==> config.mk <==
export PLATFORM = ihp-sg13g2
export DESIGN_NAME = param_counter
export DESIGN_NICKNAME = d
export VERILOG_FILES = /design/src/rtl/param_counter.sv
export SDC_FILE = /design/constraint.sdc
export NUM_CORES = 1
export LEC_CHECK = 0
export ABC_AREA = 1
export ABC_CLOCK_PERIOD_IN_PS = 1800
export BUFFER_PORTS_ARGS = -buffer_cell sg13g2_buf_2
export CAP_MARGIN = 25
export CELL_PAD_IN_SITES_DETAIL_PLACEMENT = 0
export CELL_PAD_IN_SITES_GLOBAL_PLACEMENT = 1
export CORE_AREA = 20 20 83 86
export DETAILED_ROUTE_END_ITERATION = 10
export DIE_AREA = 0 0 103 106
export GPL_TIMING_DRIVEN = 0
export PLACE_DENSITY_LB_ADDON = 0.08
export REMOVE_ABC_BUFFERS = 1
export SLEW_MARGIN = 20
export SYNTH_ARGS = -nofsm -noshare
export SYNTH_HDL_FRONTEND = slang
export SYNTH_SLANG_ARGS = --single-unit
==> constraint.sdc <==
create_clock -name clk -period 1.8 [get_ports clk]
set_input_delay 0.27 -clock clk [delete_from_list [all_inputs] [get_ports clk]]
set_output_delay 0.27 -clock clk [all_outputs]
set_load 0.01 [all_outputs]
==> src/rtl/param_counter.sv <==
// param_counter: prescaled up/down counter with modulus, clear, load, wrap/saturate and tc pulse.
// Compare-match flag cmp_hit is compiled in only when PARAM_COUNTER_CMP_EN is defined.
module param_counter #(
    parameter int unsigned WIDTH    = 4,
    parameter int unsigned MAX      = 2**WIDTH - 1,
    parameter int unsigned PRESCALE = 1
) (
    input  logic             clk,
    input  logic             rst_n,
    input  logic             en,
    input  logic             clr,
    input  logic             load,
    input  logic [WIDTH-1:0] load_val,
    input  logic             up,
    input  logic             sat,
    input  logic [WIDTH-1:0] cmp_val,
    output logic [WIDTH-1:0] count,
    output logic             tc,
    output logic             cmp_hit
);

    localparam int unsigned      PW       = (PRESCALE > 1) ? $clog2(PRESCALE) : 1;
    localparam logic [WIDTH-1:0] MAX_V    = WIDTH'(MAX);
    localparam logic [WIDTH:0]   MAX_X    = (WIDTH+1)'(MAX);
    localparam logic [PW-1:0]    PRE_LAST = PW'(PRESCALE - 1);

    logic [PW-1:0]    pre;
    logic [PW-1:0]    pre_nxt;
    logic [WIDTH-1:0] count_nxt;
    logic             tc_nxt;
    logic             step;

    assign step = en && (pre == PRE_LAST);

    always_comb begin
        count_nxt = count;
        pre_nxt   = pre;
        tc_nxt    = 1'b0;
        if (clr) begin
            count_nxt = '0;
            pre_nxt   = '0;
        end else if (load) begin
            // widened compare keeps the clamp well-formed when MAX is all ones
            count_nxt = ({1'b0, load_val} > MAX_X) ? MAX_V : load_val;
            pre_nxt   = '0;
        end else if (step) begin
            pre_nxt = '0;
            if (up) begin
                if (count == MAX_V) begin
                    if (!sat) begin
                        count_nxt = '0;
                        tc_nxt    = 1'b1;
                    end
                end else begin
                    count_nxt = count + WIDTH'(1);
                    tc_nxt    = sat && (count_nxt == MAX_V);
                end
            end else begin
                if (count == '0) begin
                    if (!sat) begin
                        count_nxt = MAX_V;
                        tc_nxt    = 1'b1;
                    end
                end else begin
                    count_nxt = count - WIDTH'(1);
                    tc_nxt    = sat && (count_nxt == '0);
                end
            end
        end else if (en) begin
            pre_nxt = pre + PW'(1);
        end
    end

    always_ff @(posedge clk or negedge rst_n) begin
        if (!rst_n) begin
            count <= '0;
            tc    <= 1'b0;
            pre   <= '0;
        end else begin
            count <= count_nxt;
            tc    <= tc_nxt;
            pre   <= pre_nxt;
        end
    end

`ifdef PARAM_COUNTER_CMP_EN
    // compared against the next count so the flag lines up with count
    always_ff @(posedge clk or negedge rst_n) begin
        if (!rst_n) begin
            cmp_hit <= 1'b0;
        end else begin
            cmp_hit <= (count_nxt == cmp_val);
        end
    end
`else
    logic [WIDTH-1:0] cmp_val_unused;
    assign cmp_val_unused = cmp_val;
    assign cmp_hit        = 1'b0;
`endif

endmodule

==> ihp-sg13g2_excerpts/config.mk <==
# Excerpt of ihp-sg13g2/config.mk
# A value set with ?= is a default, which the design's own settings replace.
export DONT_USE_CELLS += \
sg13g2_lgcp_1 \
sg13g2_sighold \
sg13g2_slgcp_1 \
sg13g2_dfrbp_2
export IO_PLACER_V ?= Metal2
export IO_PLACER_H ?= Metal3
export CORE_MARGIN ?= 17.5
export PLACE_DENSITY ?= 0.65
export MIN_ROUTING_LAYER    ?= Metal2
export MAX_ROUTING_LAYER    ?= Metal5
==> ihp-sg13g2_excerpts/tech.lef <==
# Excerpt of ihp-sg13g2/lef/sg13g2_tech.lef
LAYER Metal2
  TYPE ROUTING ;
  DIRECTION VERTICAL ;
  PITCH 0.48 ;
  WIDTH 0.20 ;
END Metal2
LAYER Metal3
  TYPE ROUTING ;
  DIRECTION HORIZONTAL ;
  PITCH 0.42 ;
  WIDTH 0.20 ;
END Metal3
LAYER Metal4
  TYPE ROUTING ;
  DIRECTION VERTICAL ;
  PITCH 0.48 ;
  WIDTH 0.20 ;
END Metal4
LAYER Metal5
  TYPE ROUTING ;
  DIRECTION HORIZONTAL ;
  PITCH 0.42 ;
  WIDTH 0.20 ;
END Metal5
# Excerpt of ihp-sg13g2/lef/sg13g2_stdcell.lef
SITE CoreSite
  CLASS CORE ;
  SIZE 0.48 BY 3.78 ;
END CoreSite
==> ihp-sg13g2_excerpts/setRC.tcl <==
# Excerpt of ihp-sg13g2/setRC.tcl
# kohm/um and pF/um, for estimates until the routed wires are extracted.
set_layer_rc -layer Metal2 -resistance 2.53519E-03 -capacitance 1.69121E-04
set_layer_rc -layer Metal3 -resistance 1.54329E-03 -capacitance 1.82832E-04
set_layer_rc -layer Metal4 -resistance 6.31424E-04 -capacitance 1.66454E-04
set_layer_rc -layer Metal5 -resistance 6.84051E-04 -capacitance 8.57431E-05
set_wire_rc -signal -resistance 2.07259E-03 -capacitance 1.73072E-04
set_wire_rc -clock -resistance 2.48603E-03 -capacitance 1.44812E-04
==> ihp-sg13g2_excerpts/cells.lib <==
/* An excerpt, not the whole library; the values are those that the flow read. It holds, for a
   selection of cell families, the type with the most instances after synthesis (run 1). Some cells
   of the worst setup path after synthesis (run 1) are included. Delay tables are given for some
   arcs of that path, cut to the rows and columns near its slews and loads. Everything else is left
   out. */
/* ihp-sg13g2/lib/sg13g2_stdcell_typ_1p20V_25C.lib */
library (sg13g2_stdcell_typ_1p20V_25C) {
  delay_model : table_lookup;
  capacitive_load_unit (1,pf);
  leakage_power_unit : "1pW";
  time_unit : "1ns";
  voltage_unit : "1V";
  nom_temperature : 25;
  nom_voltage : 1.2;
  operating_conditions (sg13g2_stdcell_typ_1p20V_25C) {
    process : 1;
    temperature : 25;
    voltage : 1.2;
  }
  lu_table_template (TIMING_DELAY_7x7ds1) {
    variable_1 : input_net_transition;
    variable_2 : total_output_net_capacitance;
  }
  cell (sg13g2_a21oi_1) {
    area : 9.072;
    cell_leakage_power : 114.477;
    pin (Y) {
      direction : "output";
      function : "!((A1*A2)+B1)";
      max_capacitance : 0.3;
    }
    pin (A1) {
      direction : "input";
      capacitance : 0.00301392;
    }
    pin (A2) {
      direction : "input";
      capacitance : 0.00304949;
    }
    pin (B1) {
      direction : "input";
      capacitance : 0.00287829;
    }
  }
  cell (sg13g2_dfrbpq_1) {
    area : 48.9888;
    cell_leakage_power : 510.516;
    pin (Q) {
      direction : "output";
      function : "IQ";
      max_capacitance : 0.3;
      timing () {
        related_pin : "CLK";
        timing_sense : non_unate;
        timing_type : rising_edge;
        cell_rise (TIMING_DELAY_7x7ds1) {
          index_1 ("0.0186, 0.0966");
          index_2 ("0.001, 0.0234, 0.039");
          values ( \
            "0.156312, 0.221556, 0.264872", \
            "0.193883, 0.259702, 0.303134" \
          );
        }
      }
    }
    pin (CLK) {
      direction : "input";
      capacitance : 0.00276968;
    }
    pin (D) {
      direction : "input";
      capacitance : 0.00141962;
    }
    pin (RESET_B) {
      direction : "input";
      capacitance : 0.00508666;
    }
    ff (IQ,IQN) {
      clear : "RESET_B'";
      clocked_on : "CLK";
      next_state : "D";
    }
  }
  cell (sg13g2_inv_1) {
    area : 5.4432;
    cell_leakage_power : 63.0032;
    pin (Y) {
      direction : "output";
      function : "!(A)";
      max_capacitance : 0.3;
    }
    pin (A) {
      direction : "input";
      capacitance : 0.00286745;
    }
  }
  cell (sg13g2_nand2_1) {
    area : 7.2576;
    cell_leakage_power : 81.2456;
    pin (Y) {
      direction : "output";
      function : "!(A*B)";
      max_capacitance : 0.3;
      timing () {
        related_pin : "A";
        timing_sense : negative_unate;
        timing_type : combinational;
        cell_fall (TIMING_DELAY_7x7ds1) {
          index_1 ("0.0186, 0.0966");
          index_2 ("0.001, 0.0234, 0.039");
          values ( \
            "0.0301493, 0.124142, 0.187883", \
            "0.0529312, 0.165599, 0.230177" \
          );
        }
      }
      timing () {
        related_pin : "B";
        timing_sense : negative_unate;
        timing_type : combinational;
        cell_rise (TIMING_DELAY_7x7ds1) {
          index_1 ("0.0186, 0.0966");
          index_2 ("0.001, 0.0234, 0.039");
          values ( \
            "0.0264791, 0.090237, 0.133536", \
            "0.0522366, 0.133473, 0.178013" \
          );
        }
      }
    }
    pin (A) {
      direction : "input";
      capacitance : 0.00288593;
    }
    pin (B) {
      direction : "input";
      capacitance : 0.00297812;
    }
  }
  cell (sg13g2_nand2_2) {
    area : 10.8864;
    pin (Y) {
      direction : "output";
      function : "!(A*B)";
      max_capacitance : 0.6;
      timing () {
        related_pin : "A";
        timing_sense : negative_unate;
        timing_type : combinational;
        cell_rise (TIMING_DELAY_7x7ds1) {
          index_1 ("0.0186, 0.0966");
          index_2 ("0.001, 0.0468");
          values ( \
            "0.0204448, 0.0866931", \
            "0.0389719, 0.129352" \
          );
        }
      }
      timing () {
        related_pin : "B";
        timing_sense : negative_unate;
        timing_type : combinational;
        cell_fall (TIMING_DELAY_7x7ds1) {
          index_1 ("0.0966, 0.174");
          index_2 ("0.001, 0.0468, 0.078");
          values ( \
            "0.0573555, 0.170153, 0.237361", \
            "0.0707263, 0.201703, 0.271956" \
          );
        }
      }
    }
    pin (A) {
      direction : "input";
      capacitance : 0.00559162;
    }
    pin (B) {
      direction : "input";
      capacitance : 0.00571313;
    }
  }
  cell (sg13g2_nor2_1) {
    area : 7.2576;
    pin (Y) {
      direction : "output";
      function : "!(A+B)";
      max_capacitance : 0.3;
      timing () {
        related_pin : "B";
        timing_sense : negative_unate;
        timing_type : combinational;
        cell_rise (TIMING_DELAY_7x7ds1) {
          index_1 ("0.0186, 0.0966");
          index_2 ("0.001, 0.0234, 0.039");
          values ( \
            "0.0354437, 0.167884, 0.257977", \
            "0.0583183, 0.203188, 0.293381" \
          );
        }
      }
    }
    pin (A) {
      direction : "input";
      capacitance : 0.00304068;
    }
    pin (B) {
      direction : "input";
      capacitance : 0.00291906;
    }
  }
}
### Word level (Yosys, flattened, before mapping)

Index checks and enable logic that the tools add are counted.
Widths: inputs -> output; s select.

* flip-flop bits (word level): 6
* input bits: 15
* output and inout port bits: 6
* word-level logic and storage cells: 38

* add/sub/neg operators: 3
* eq/ne operators: 4
* mux-type cells: 19
* bitwise logic cells: 1
* reduce and logical (&&, ||, !) cells: 8

Operators with widths (number)
* $mux 4: 8
* $mux 1: 11
* $ne 5x5->1 const B: 2
* $eq 4x4->1 const B: 2
* $logic_not 4->1: 2
* $add 4x1->4 const B: 1
* $reduce_bool 4->1: 1
* $sub 4x1->4 const B: 1
* $logic_and 1x1->1: 3
* $reduce_and 3->1: 1
* $reduce_bool 3->1: 1
* $add 1x1->1 const B: 1
* $not 1->1: 1

### Logic depth before layout (Yosys ltp)

Gate-level depths: netlist (run 1).

* depth in word-level cells: 8
* gate-level depth with buffers: 10
* depth with buffers taken out: 10

### Worst setup path before layout (run 1)

OpenSTA, ideal clock, no wires.

* kind: register to register
* start: register count[1]
* end: register count[3]
* library setup time: 0.119 ns
* arrival: 0.783 ns
* required time: 1.681 ns
* path slack: 0.897 ns
* cell stages (with the launch flop): 10
* path buffers: 0
* period minus slack after synthesis: 0.903 ns
* cell sequence: dfrbpq_1 nand2_2 nor2_1 nand3_1 nand2_2 nand2_2 nand2_2 nand2_2 nand2_1 nand2_1

* word-level cells in the longest chain between the ends: 6
* elaborated cells between the ends (all ways): 13
* classes of those cells: 2 x add/sub; 3 x eq/ne; 6 x mux; 2 x reduce/logical

RTL lines
* from (decl): RTL line 17 `output logic [WIDTH-1:0] count,`
* from (signal assigned): RTL line 80 `count <= count_nxt;`
* $sub 4x1->4 (tied with other cells): RTL line 65 `count_nxt = count - WIDTH'(1);`
* $mux 4 (on tied branches): RTL line 59, 49
* $mux 4: RTL line 48 `if (up) begin`
* $mux 4: RTL line 46 `end else if (step) begin`
* $mux 4: RTL line 42 `end else if (load) begin`
* $mux 4: RTL line 39 `if (clr) begin`

Parallel ways exist; a longest one is shown, timed or not. The select of a mux whose other input is x is not followed.
A chain may end at the register's enable or synchronous reset.

### Final worst setup path (run 1)

* start: register count[2]
* end: register count[3]

The elaborated chain is that of the path after synthesis.

### The excerpt's cells in the synthesized netlist (run 1)

Instances and area
* nand2_1: number 16, area of all instances 116.1 sq um
* nand2_2: number 7, area of all instances 76.2 sq um
* inv_1: number 7, area of all instances 38.1 sq um
* dfrbpq_1: number 6, area of all instances 293.9 sq um
* a21oi_1: number 5, area of all instances 45.4 sq um
* nor2_1: number 5, area of all instances 36.3 sq um
* other types (9): number 29, area of all instances 266.7 sq um
* total: number 75, area of all instances 872.7 sq um

### Worst setup path after synthesis (run 1), arc by arc

OpenSTA, ideal clock, no wires.

* kind: register to register
* clock arrival at the launching flip-flop: 0.0000 ns

Arcs
* dfrbpq_1: timing arc CLK->Q, edges rise->rise, input transition 0.0000 ns, load capacitance 0.0376 pF, arc delay 0.2519 ns
* nand2_2: timing arc B->Y, edges rise->fall, input transition 0.1601 ns, load capacitance 0.0059 pF, arc delay 0.0820 ns
* nor2_1: timing arc B->Y, edges fall->rise, input transition 0.0530 ns, load capacitance 0.0058 pF, arc delay 0.0754 ns
* nand3_1: timing arc A->Y, edges rise->fall, input transition 0.0722 ns, load capacitance 0.0055 pF, arc delay 0.0904 ns
* nand2_2: timing arc A->Y, edges fall->rise, input transition 0.0778 ns, load capacitance 0.0087 pF, arc delay 0.0487 ns
* nand2_2: timing arc A->Y, edges rise->fall, input transition 0.0390 ns, load capacitance 0.0055 pF, arc delay 0.0437 ns
* nand2_2: timing arc A->Y, edges fall->rise, input transition 0.0328 ns, load capacitance 0.0174 pF, arc delay 0.0490 ns
* nand2_2: timing arc A->Y, edges rise->fall, input transition 0.0516 ns, load capacitance 0.0114 pF, arc delay 0.0614 ns
* nand2_1: timing arc B->Y, edges fall->rise, input transition 0.0555 ns, load capacitance 0.0029 pF, arc delay 0.0448 ns
* nand2_1: timing arc A->Y, edges rise->fall, input transition 0.0328 ns, load capacitance 0.0014 pF, arc delay 0.0362 ns

* arrival: 0.7835 ns
* required time: 1.6808 ns
* path slack: 0.8973 ns

==> summary.md, run 1 <==
| Metric | Value |
|---|---|
| DR pass1 iterations | `4` |
| Global-route wire length before repair | `3100 um` |
| Bufs on Longest Clock Path | `2` |
| Initial antenna violation count | `0` |
| Ant diodes | `0` |
| Crit-path max FO | `7` |
| Seq/Total Area, Yosys | `33.7%` |
| Routability Congestion | `0.513` |
| Post-Synthesis Cells | `75` |
| Hold Crit Class | `in -> reg` |
| Filler cell count | `291` |
| Clk slew on worst S/H paths | `40 ps` |
| P_leak | `0.170 uW` |
| Via count | `491` |
| CTS Buf Count | `3` |
| Area leader, netlist | `dfrbpq_1` |
| Placed Area | `1000 sq um` |
| Clock Latency Late Sink | `140 ps` |
| Final Net Count | `109` |
| CTS resizes | `0` |
| PD cells | `326 nW/um^2` |
| Crit share post-route | `58.3%` |
| DIE AREA | `10900 sq um` |
| Share of cells above drive strength 1 | `32.6%` |
| Pre-CTS WS | `753 ps` |
| Drt total wl | `1870 um` |
| Iter 0 DRT Violations | `33` |
| Final core utilization | `27.3%` |
| Tap cells | `0` |
| Max-fanout violation count | `0` |
| Area Overhead vs Synth | `17.9%` |
| Mapped cell area | `873 sq um` |
| Die H | `106 um` |
| Vias in the first global route | `540` |
| Multi-input logic area | `512 sq um` |
| Worst VDD drop | `3.32 mV` |
| Wirelength per Cell | `20.4 um` |
| Reg area | `294 sq um` |
| Most frequent cell after synthesis | `nand2_1` |
| Largest net degree at the start of global routing | `9` |
| IO Pins | `21` |
| Clk_skew | `0.752 ps` |
| Max Slew Vio Count | `0` |
| Final antenna-violating net count | `0` |
| Clk Tree Root Cell | `buf_2` |
| Final HPWL DP | `1560 um` |
| Worst hold slack | `246 ps` |
| Slew headroom | `92.6%` |
| Most common cell on crit path | `nand2_2` |
| CP bufs+invs | `1` |
| Initial core utilization | `23.1%` |
| Startpoint Class | `flip-flop` |
| Fmax | `952 MHz` |
| Die X | `103 um` |
| Top-area cell type share of the netlist area | `33.7%` |
| Core area | `3770 sq um` |
| Final setup vio count | `0` |
| Worst-path cell chain | `inv_1 > nor2_1 > nand3_1 > nand2_2 > nand2_2 > nand2_2 > nand2_2 > nand2_1 > nand2_1` |
| H-Tree Depth | `1` |
| IO buf count | `15` |
| CP top delay family | `simple AND/OR/NAND/NOR gates` |
| Vias per cell | `5.34` |
| Crit end category | `flip-flop` |
| Drt drc | `0` |
| Fin area | `1030 sq um` |
| Synthesized flop and latch total | `6` |
| Arr. time, crit path | `1080 ps` |
| CP Data Required Time | `1830 ps` |
| Grt ovf | `0` |
| Avg Inst Size Synth | `11.6 sq um` |
| Synth cell types | `15` |
| Max incr delay on CP | `280 ps` |
| RSZ-0062 raised after global routing | `no` |
| Top_reg_cell synth | `dfrbpq_1` |
| Number of placement rows | `16` |
| Hold Vio Cnt, Final | `0` |
| CP Class | `reg -> reg` |
| Fin crit period | `1050 ps` |
| Largest cells by area after synthesis | `dfrbpq_1, nand2_1, nand3_1` |
| Slowest CP cell | `dfrbpq_1` |
| GRT Total Usage | `2.56%` |
| Slew @ Worst Pin | `185 ps` |
| Fin worst setup slack | `750 ps` |
| CTS Sinks | `6` |
| Outcome | `complete, no violations` |
| Cts hold-fix bufs | `0` |
| Fin Setup TNS | `0 ps` |
| Post-CTS setup repair buffer count | `0` |
| Synth top cells by count | `nand2_1, nand3_1, inv_1, nand2_2, dfrbpq_1` |
| CTS tree | `done` |
| Max_cap viols | `0` |
| Synth warn | `1` |
## metal layers
metal | up-vias | routed length, um | share of wire, % | GRT usage (%)
Metal5 | - | 0 | 0 | 0
Metal4 | 0 | 0 | 0 | 0
Metal3 | 0 | 903 | 48 | 4.18
Metal2 | 214 | 970 | 52 | 6.39
Metal1 | 277 | - | - | -
## layout by cell type (no fill, tap or decap), types with 2 or more instances in the layout
cell type	instances
inv_2	2
nor2_1	5
buf_2	18
nand3_1	12
nor2b_1	3
a21oi_1	5
inv_1	7
nor2_2	3
nand2_2	7
o21ai_1	5
nand2_1	16
dfrbpq_1	6
## state kept, by name, summed over array words and instances, names as in the netlist
register and cells:
pre 1, tc 1, count 4
## final timing paths
check                           startpoint  endpoint  slack (ps)  cells past startpoint
worst min-delay path                    en       pre         250                      2
worst max-delay path              count[2]  count[3]         750                      9
worst min register to register         pre       pre         270                      2
min in group asynchronous            rst_n        tc         350                      1
worst max register to register    count[2]  count[3]         750                      9
max in group asynchronous            rst_n       pre        1430                      1
## cells by family after synthesis
logic type / share of synthesized area (%)
AND/OR/NAND/NOR: 46.6
AO/OA/AOI/OAI: 10.4
buffers and inverters: 6.86
flip-flops: 33.7
XOR/XNOR: 1.66
other: 0.832
## final cells by class
| class | instances | share of cell area, % |
|---|---|---|
| clock buffers | 3 | 2.65 |
| inverters | 9 | 5.11 |
| multi-input cells | 58 | 49.7 |
| flip-flops and latches | 6 | 28.6 |
| tie cells | 1 | 0.705 |
| repair buffers | 15 | 13.2 |
## power by group
| group | switching (uW) | internal, uW |
|---|---|---|
| Clock | 27.8 | 32.6 |
| Combinational | 39.4 | 29.2 |
| Sequential | 13.7 | 192 |
## stage by stage
step	power, uW	std cells
detailed placement	276	89
CTS	337	92
floorplan	246	74
global route	352	92
global placement	278	89
finish	335	92
No activity file was read; power rests on OpenSTA's default activity.
==> run 2, diff against run 1 <==
--- a/config.mk
+++ b/config.mk
@@ -6,7 +6,7 @@
 export NUM_CORES = 1
 export LEC_CHECK = 0
 export ABC_AREA = 1
-export ABC_CLOCK_PERIOD_IN_PS = 1800
+export ABC_CLOCK_PERIOD_IN_PS = 1100
 export BUFFER_PORTS_ARGS = -buffer_cell sg13g2_buf_2
 export CAP_MARGIN = 25
 export CELL_PAD_IN_SITES_DETAIL_PLACEMENT = 0
==> constraint.sdc (replaced) <==
create_clock -name clk -period 1.1 [get_ports clk]
set_input_delay 0.165 -clock clk [delete_from_list [all_inputs] [get_ports clk]]
set_output_delay 0.165 -clock clk [all_outputs]
set_load 0.01 [all_outputs]
==> run 2 against run 1 <==
Net effect: via count stayed put; highest routed layer unchanged; clock skew about the same; clock power rose by 63%; combinational power increased by 63%; final cell count stayed put; sequential share of layout area is 0.38 points higher; setup slack lost 630 ps; final area increased by 0.53%.
==> summary.md, run 2 (synthesized netlist as in run 1, its figures left out) <==
| Metric | Value |
|---|---|
| Outcome | `complete, no violations` |
| CP Data Required Time | `1130 ps` |
| Initial core utilization | `23.1%` |
| Startpoint Class | `flip-flop` |
| Final HPWL DP | `1560 um` |
| Fin area | `1030 sq um` |
| Vias in the first global route | `540` |
| Most frequent cells in the layout | `buf_2, nand2_1, nand3_1` |
| P_leak | `0.170 uW` |
| Final setup vio count | `0` |
| Hold Vio Cnt, Final | `0` |
| Number of placement rows | `16` |
| Fin worst setup slack | `123 ps` |
| Setup slack, reg-to-reg | `120 ps` |
| Slowest CP cell | `dfrbpq_2` |
| Arr. time, crit path | `1010 ps` |
| CTS tree | `done` |
| Biggest register | `count` |
| CTS Sinks | `6` |
| Drt drc | `0` |
| CP bufs+invs | `1` |
| Wirelength per Cell | `20.4 um` |
| Max_cap viols | `0` |
| Max incr delay on CP | `240 ps` |
| Area Overhead vs Synth | `18.5%` |
| Vias per cell | `5.34` |
| Commonest non-fill, non-tap cell in the layout | `buf_2` |
| Share of cells above drive strength 1 | `35.9%` |
| Placed Area | `1000 sq um` |
| Bufs on Longest Clock Path | `2` |
| Ant diodes | `0` |
| Number of flip-flops in the largest register | `4` |
| Worst-path cell chain | `inv_1 > nor2_1 > nand3_1 > nand2_2 > nand2_2 > nand2_2 > nand2_2 > nand2_1 > nand2_1` |
| Crit-path max FO | `7` |
| Clk_skew | `0.841 ps` |
| DR pass1 iterations | `4` |
| Iter 0 DRT Violations | `34` |
| Die X | `103 um` |
| Final antenna-violating net count | `0` |
| Most common cell on crit path | `nand2_2` |
| Tap cells | `0` |
| Final Net Count | `109` |
| Grt ovf | `0` |
| PD cells | `533 nW/um^2` |
| CP Class | `reg -> reg` |
| Die H | `106 um` |
| Biggest regs | `count: 4 flops, pre: 1 flops, tc: 1 flops` |
| Crit share post-route | `88.8%` |
| Fmax | `1020 MHz` |
| IO Pins | `21` |
| Drt total wl | `1880 um` |
| H-Tree Depth | `1` |
| Slew @ Worst Pin | `155 ps` |
| Hold Crit Class | `in -> reg` |
| Initial antenna violation count | `0` |
| CP top delay family | `simple AND/OR/NAND/NOR gates` |
| CTS Buf Count | `3` |
| Fin crit period | `977 ps` |
| Largest net degree at the start of global routing | `9` |
| Clk Tree Root Cell | `buf_2` |
| Worst VDD drop | `3.94 mV` |
| Clock Latency Late Sink | `140 ps` |
| Final core utilization | `27.4%` |
| Slew headroom | `93.8%` |
| Fin Setup TNS | `0 ps` |
| GRT Total Usage | `2.56%` |
| Max-fanout violation count | `0` |
| Clk slew on worst S/H paths | `40 ps` |
| DIE AREA | `10900 sq um` |
| RSZ-0062 raised after global routing | `no` |
| Via count | `491` |
| Max Slew Vio Count | `0` |
| IO buf count | `15` |
| Crit end category | `flip-flop` |
| Routability Congestion | `0.513` |
| Pre-CTS WS | `53.5 ps` |
| Global-route wire length before repair | `3100 um` |
| Core area | `3770 sq um` |
-- run 2: cell types whose count changed in the layout (fill, tap and decap cells not counted) --
cell / before / now
dfrbpq_2: 0 / 3
dfrbpq_1: 6 / 3
-- run 2: where the power goes --
| part | switching, uW | internal, uW |
|---|---|---|
| sequential | 22.3 | 318 |
| clock | 45.4 | 53.4 |
| combinational | 64.4 | 47.9 |
-- run 2: repair_timing --
item / CTS / global route
setup buffers: 0 / 0
resized for setup: 0 / 3
hold buffers: 0 / 0
setup endpoints to repair: 0 / 4
-- run 2: metrics by stage --
| step | power, uW | hold slack [ps] | cells |
|---|---|---|---|
| after floorplan | 403 | 221 | 74 |
| after global routing | 580 | 142 | 92 |
| after detailed placement | 452 | 266 | 89 |
| after CTS | 551 | 140 | 92 |
| after global placement | 455 | 265 | 89 |
| final | 551 | 141 | 92 |
-- run 2: area by class of cell --
cell class / instances / area, sq um
repair buffers: 15 / 136
multi-input cells: 58 / 512
inverters: 9 / 52.6
fillers: 290 / 2740
tie cells: 1 / 7.26
clock buffers: 3 / 27.2
flip-flops and latches: 6 / 299
-- run 2: layer usage --
layer / wire [um] / track usage, %
Metal4: 0 / 0
Metal2: 976 / 6.39
Metal3: 902 / 4.18
Metal5: 0 / 0
-- run 2: final timing paths --
path,end,from,cells past startpoint
hold reg to reg,pre,pre,2
max in group asynchronous,pre,rst_n,1
min in group asynchronous,count[1],rst_n,1
setup reg to reg,count[3],count[2],9
setup / recovery,count[3],count[2],9
hold / removal,pre,en,2
==> run 3, diff against run 2 <==
--- a/config.mk
+++ b/config.mk
@@ -11,9 +11,9 @@
 export CAP_MARGIN = 25
 export CELL_PAD_IN_SITES_DETAIL_PLACEMENT = 0
 export CELL_PAD_IN_SITES_GLOBAL_PLACEMENT = 1
-export CORE_AREA = 20 20 83 86
+export CORE_AREA = 25 25 88 91
 export DETAILED_ROUTE_END_ITERATION = 10
-export DIE_AREA = 0 0 103 106
+export DIE_AREA = 0 0 113 116
 export GPL_TIMING_DRIVEN = 0
 export PLACE_DENSITY_LB_ADDON = 0.08
 export REMOVE_ABC_BUFFERS = 1
==> run 3 against run 2 <==
Net effect: die area rose by 20%; sequential power barely moved; power rose by 0.10%; first-iteration DRC count fell by 74%; register-to-register slack barely moved; final area did not move; critical path depth did not move; sequential share of layout area did not move; worst hold slack got worse by 1.6 ps; fmax rose by 0.25%; clock power barely moved; critical endpoint unchanged; non-clock buffer count did not move.
==> summary.md, run 3 (synthesized netlist as in run 1, its figures left out) <==
| Metric | Value |
|---|---|
| Clk Tree Root Cell | `buf_2` |
| Area Overhead vs Synth | `18.5%` |
| Max Slew Vio Count | `0` |
| Largest net degree at the start of global routing | `9` |
| Vias per cell | `5.32` |
| Biggest regs | `count: 4 flops, pre: 1 flops, tc: 1 flops` |
| Max-fanout violation count | `0` |
| Outcome | `complete, no violations` |
| Bufs on Longest Clock Path | `2` |
| Max_cap viols | `0` |
| GRT Total Usage | `2.31%` |
| Filler cell count | `297` |
| Slew @ Worst Pin | `160 ps` |
| Clock Latency Late Sink | `140 ps` |
| Core area | `4010 sq um` |
| Fin crit period | `975 ps` |
| Die H | `116 um` |
| Crit end category | `flip-flop` |
| CP Data Required Time | `1130 ps` |
| IO Pins | `21` |
| Metal2 WL | `1020 um` |
| Drt drc | `0` |
| Vias in the first global route | `511` |
| Startpoint Class | `flip-flop` |
| Arr. time, crit path | `1000 ps` |
| Most frequent cells in the layout | `buf_2, nand2_1, nand3_1` |
| Ant diodes | `0` |
| Crit-path max FO | `7` |
| Clk_skew | `1.64 ps` |
| Tap cells | `0` |
| CTS tree | `done` |
| Fmax | `1030 MHz` |
| Wirelength per Cell | `21.9 um` |
| Number of flip-flops in the largest register | `4` |
| RSZ-0062 raised after global routing | `no` |
| Initial antenna violation count | `0` |
| Global-route wire length before repair | `3180 um` |
| Final antenna-violating net count | `0` |
| Biggest register | `count` |
| Metal3 wire length | `974 um` |
| Hold Vio Cnt, Final | `0` |
| Post-CTS setup repair buffer count | `0` |
| CTS Buf Count | `3` |
| IO buf count | `15` |
| DIE AREA | `13100 sq um` |
| Placed cells | `89` |
| Final core utilization | `25.8%` |
| H-Tree Depth | `1` |
| Fin Setup TNS | `0 ps` |
| Via count | `489` |
| WL Metal4 | `21 um` |
| Routability Congestion | `0.490` |
| Pre-CTS WS | `52.3 ps` |
| Hold Crit Class | `in -> reg` |
| Cts hold-fix bufs | `0` |
| Final HPWL DP | `1670 um` |
| Fin cells | `92` |
| Fin worst setup slack | `125 ps` |
| DR pass1 iterations | `4` |
| CP Class | `reg -> reg` |
| Commonest non-fill, non-tap cell in the layout | `buf_2` |
| CTS Sinks | `6` |
| PD cells | `534 nW/um^2` |
| Die X | `113 um` |
| Final setup vio count | `0` |
| Iter 0 DRT Violations | `9` |
| Worst VDD drop | `2.16 mV` |
| Drt total wl | `2010 um` |
| Slew headroom | `93.6%` |
| Clk slew on worst S/H paths | `40 ps` |
| Initial core utilization | `21.8%` |
| Grt ovf | `0` |
| Share of cells above drive strength 1 | `35.9%` |
| Crit share post-route | `88.6%` |
| Number of placement rows | `17` |
| Final Net Count | `109` |
| P_leak | `0.186 uW` |
run 3: cell counts in the layout (fill, tap and decap cells not counted):
No cell type changed its count.
run 3: final cells by class:
| class | count | area (sq um) | area share (%) |
|---|---|---|---|
| flip-flops and latches | 6 | 299 | 28.9 |
| multi-input cells | 58 | 512 | 49.5 |
| tie cells | 1 | 7.26 | 0.702 |
| repair buffers | 15 | 136 | 13.2 |
| inverters | 9 | 52.6 | 5.09 |
| clock buffers | 3 | 27.2 | 2.63 |
run 3: stage by stage:
step / instance area, sq um / total power (uW) / hold slack, ps
final: 1030 / 552 / 140
after global routing: 1030 / 585 / 135
after CTS: 1030 / 553 / 139
after detailed placement: 1000 / 453 / 270
after global placement: 1000 / 454 / 264
after floorplan: 865 / 403 / 221
run 3: worst paths after layout:
path	start	endpoint	slack, ps	depth (start not counted)
worst max-delay path	count[2]	count[3]	130	9
worst min-delay path	en	pre	140	2
worst max register to register	count[2]	count[3]	130	9
worst min register to register	pre	pre	280	2
max in group asynchronous	rst_n	tc	830	1
min in group asynchronous	rst_n	pre	250	1
run 3: metal layers:
metal   vias to the layer above  part of all wire, %  global-route usage (%)
Metal1                      278                    -                       -
Metal2                      209                   51                    5.87
Metal3                        2                   48                    3.58
Metal4                        0                  1.0                       0
Metal5                        -                    0                       0
run 3: what timing repair did:
item                                    CTS  global route
endpoints found under the setup margin    0             4
resized for setup                         0             3
hold endpoints to repair                  0             0
run 3: critical path, stage by stage (launching register included):
cell	delay, ps
dfrbpq_2	240
inv_1	70
nor2_1	100
nand3_1	110
nand2_2	60
nand2_2	50
nand2_2	60
nand2_2	70
nand2_1	50
nand2_1	40
run 3: power breakdown:
part | internal, uW | switching (uW) | total [uW]
sequential | 317 | 22.3 | 340
combinational | 47.9 | 63.4 | 111
clock | 53.5 | 47.2 | 101
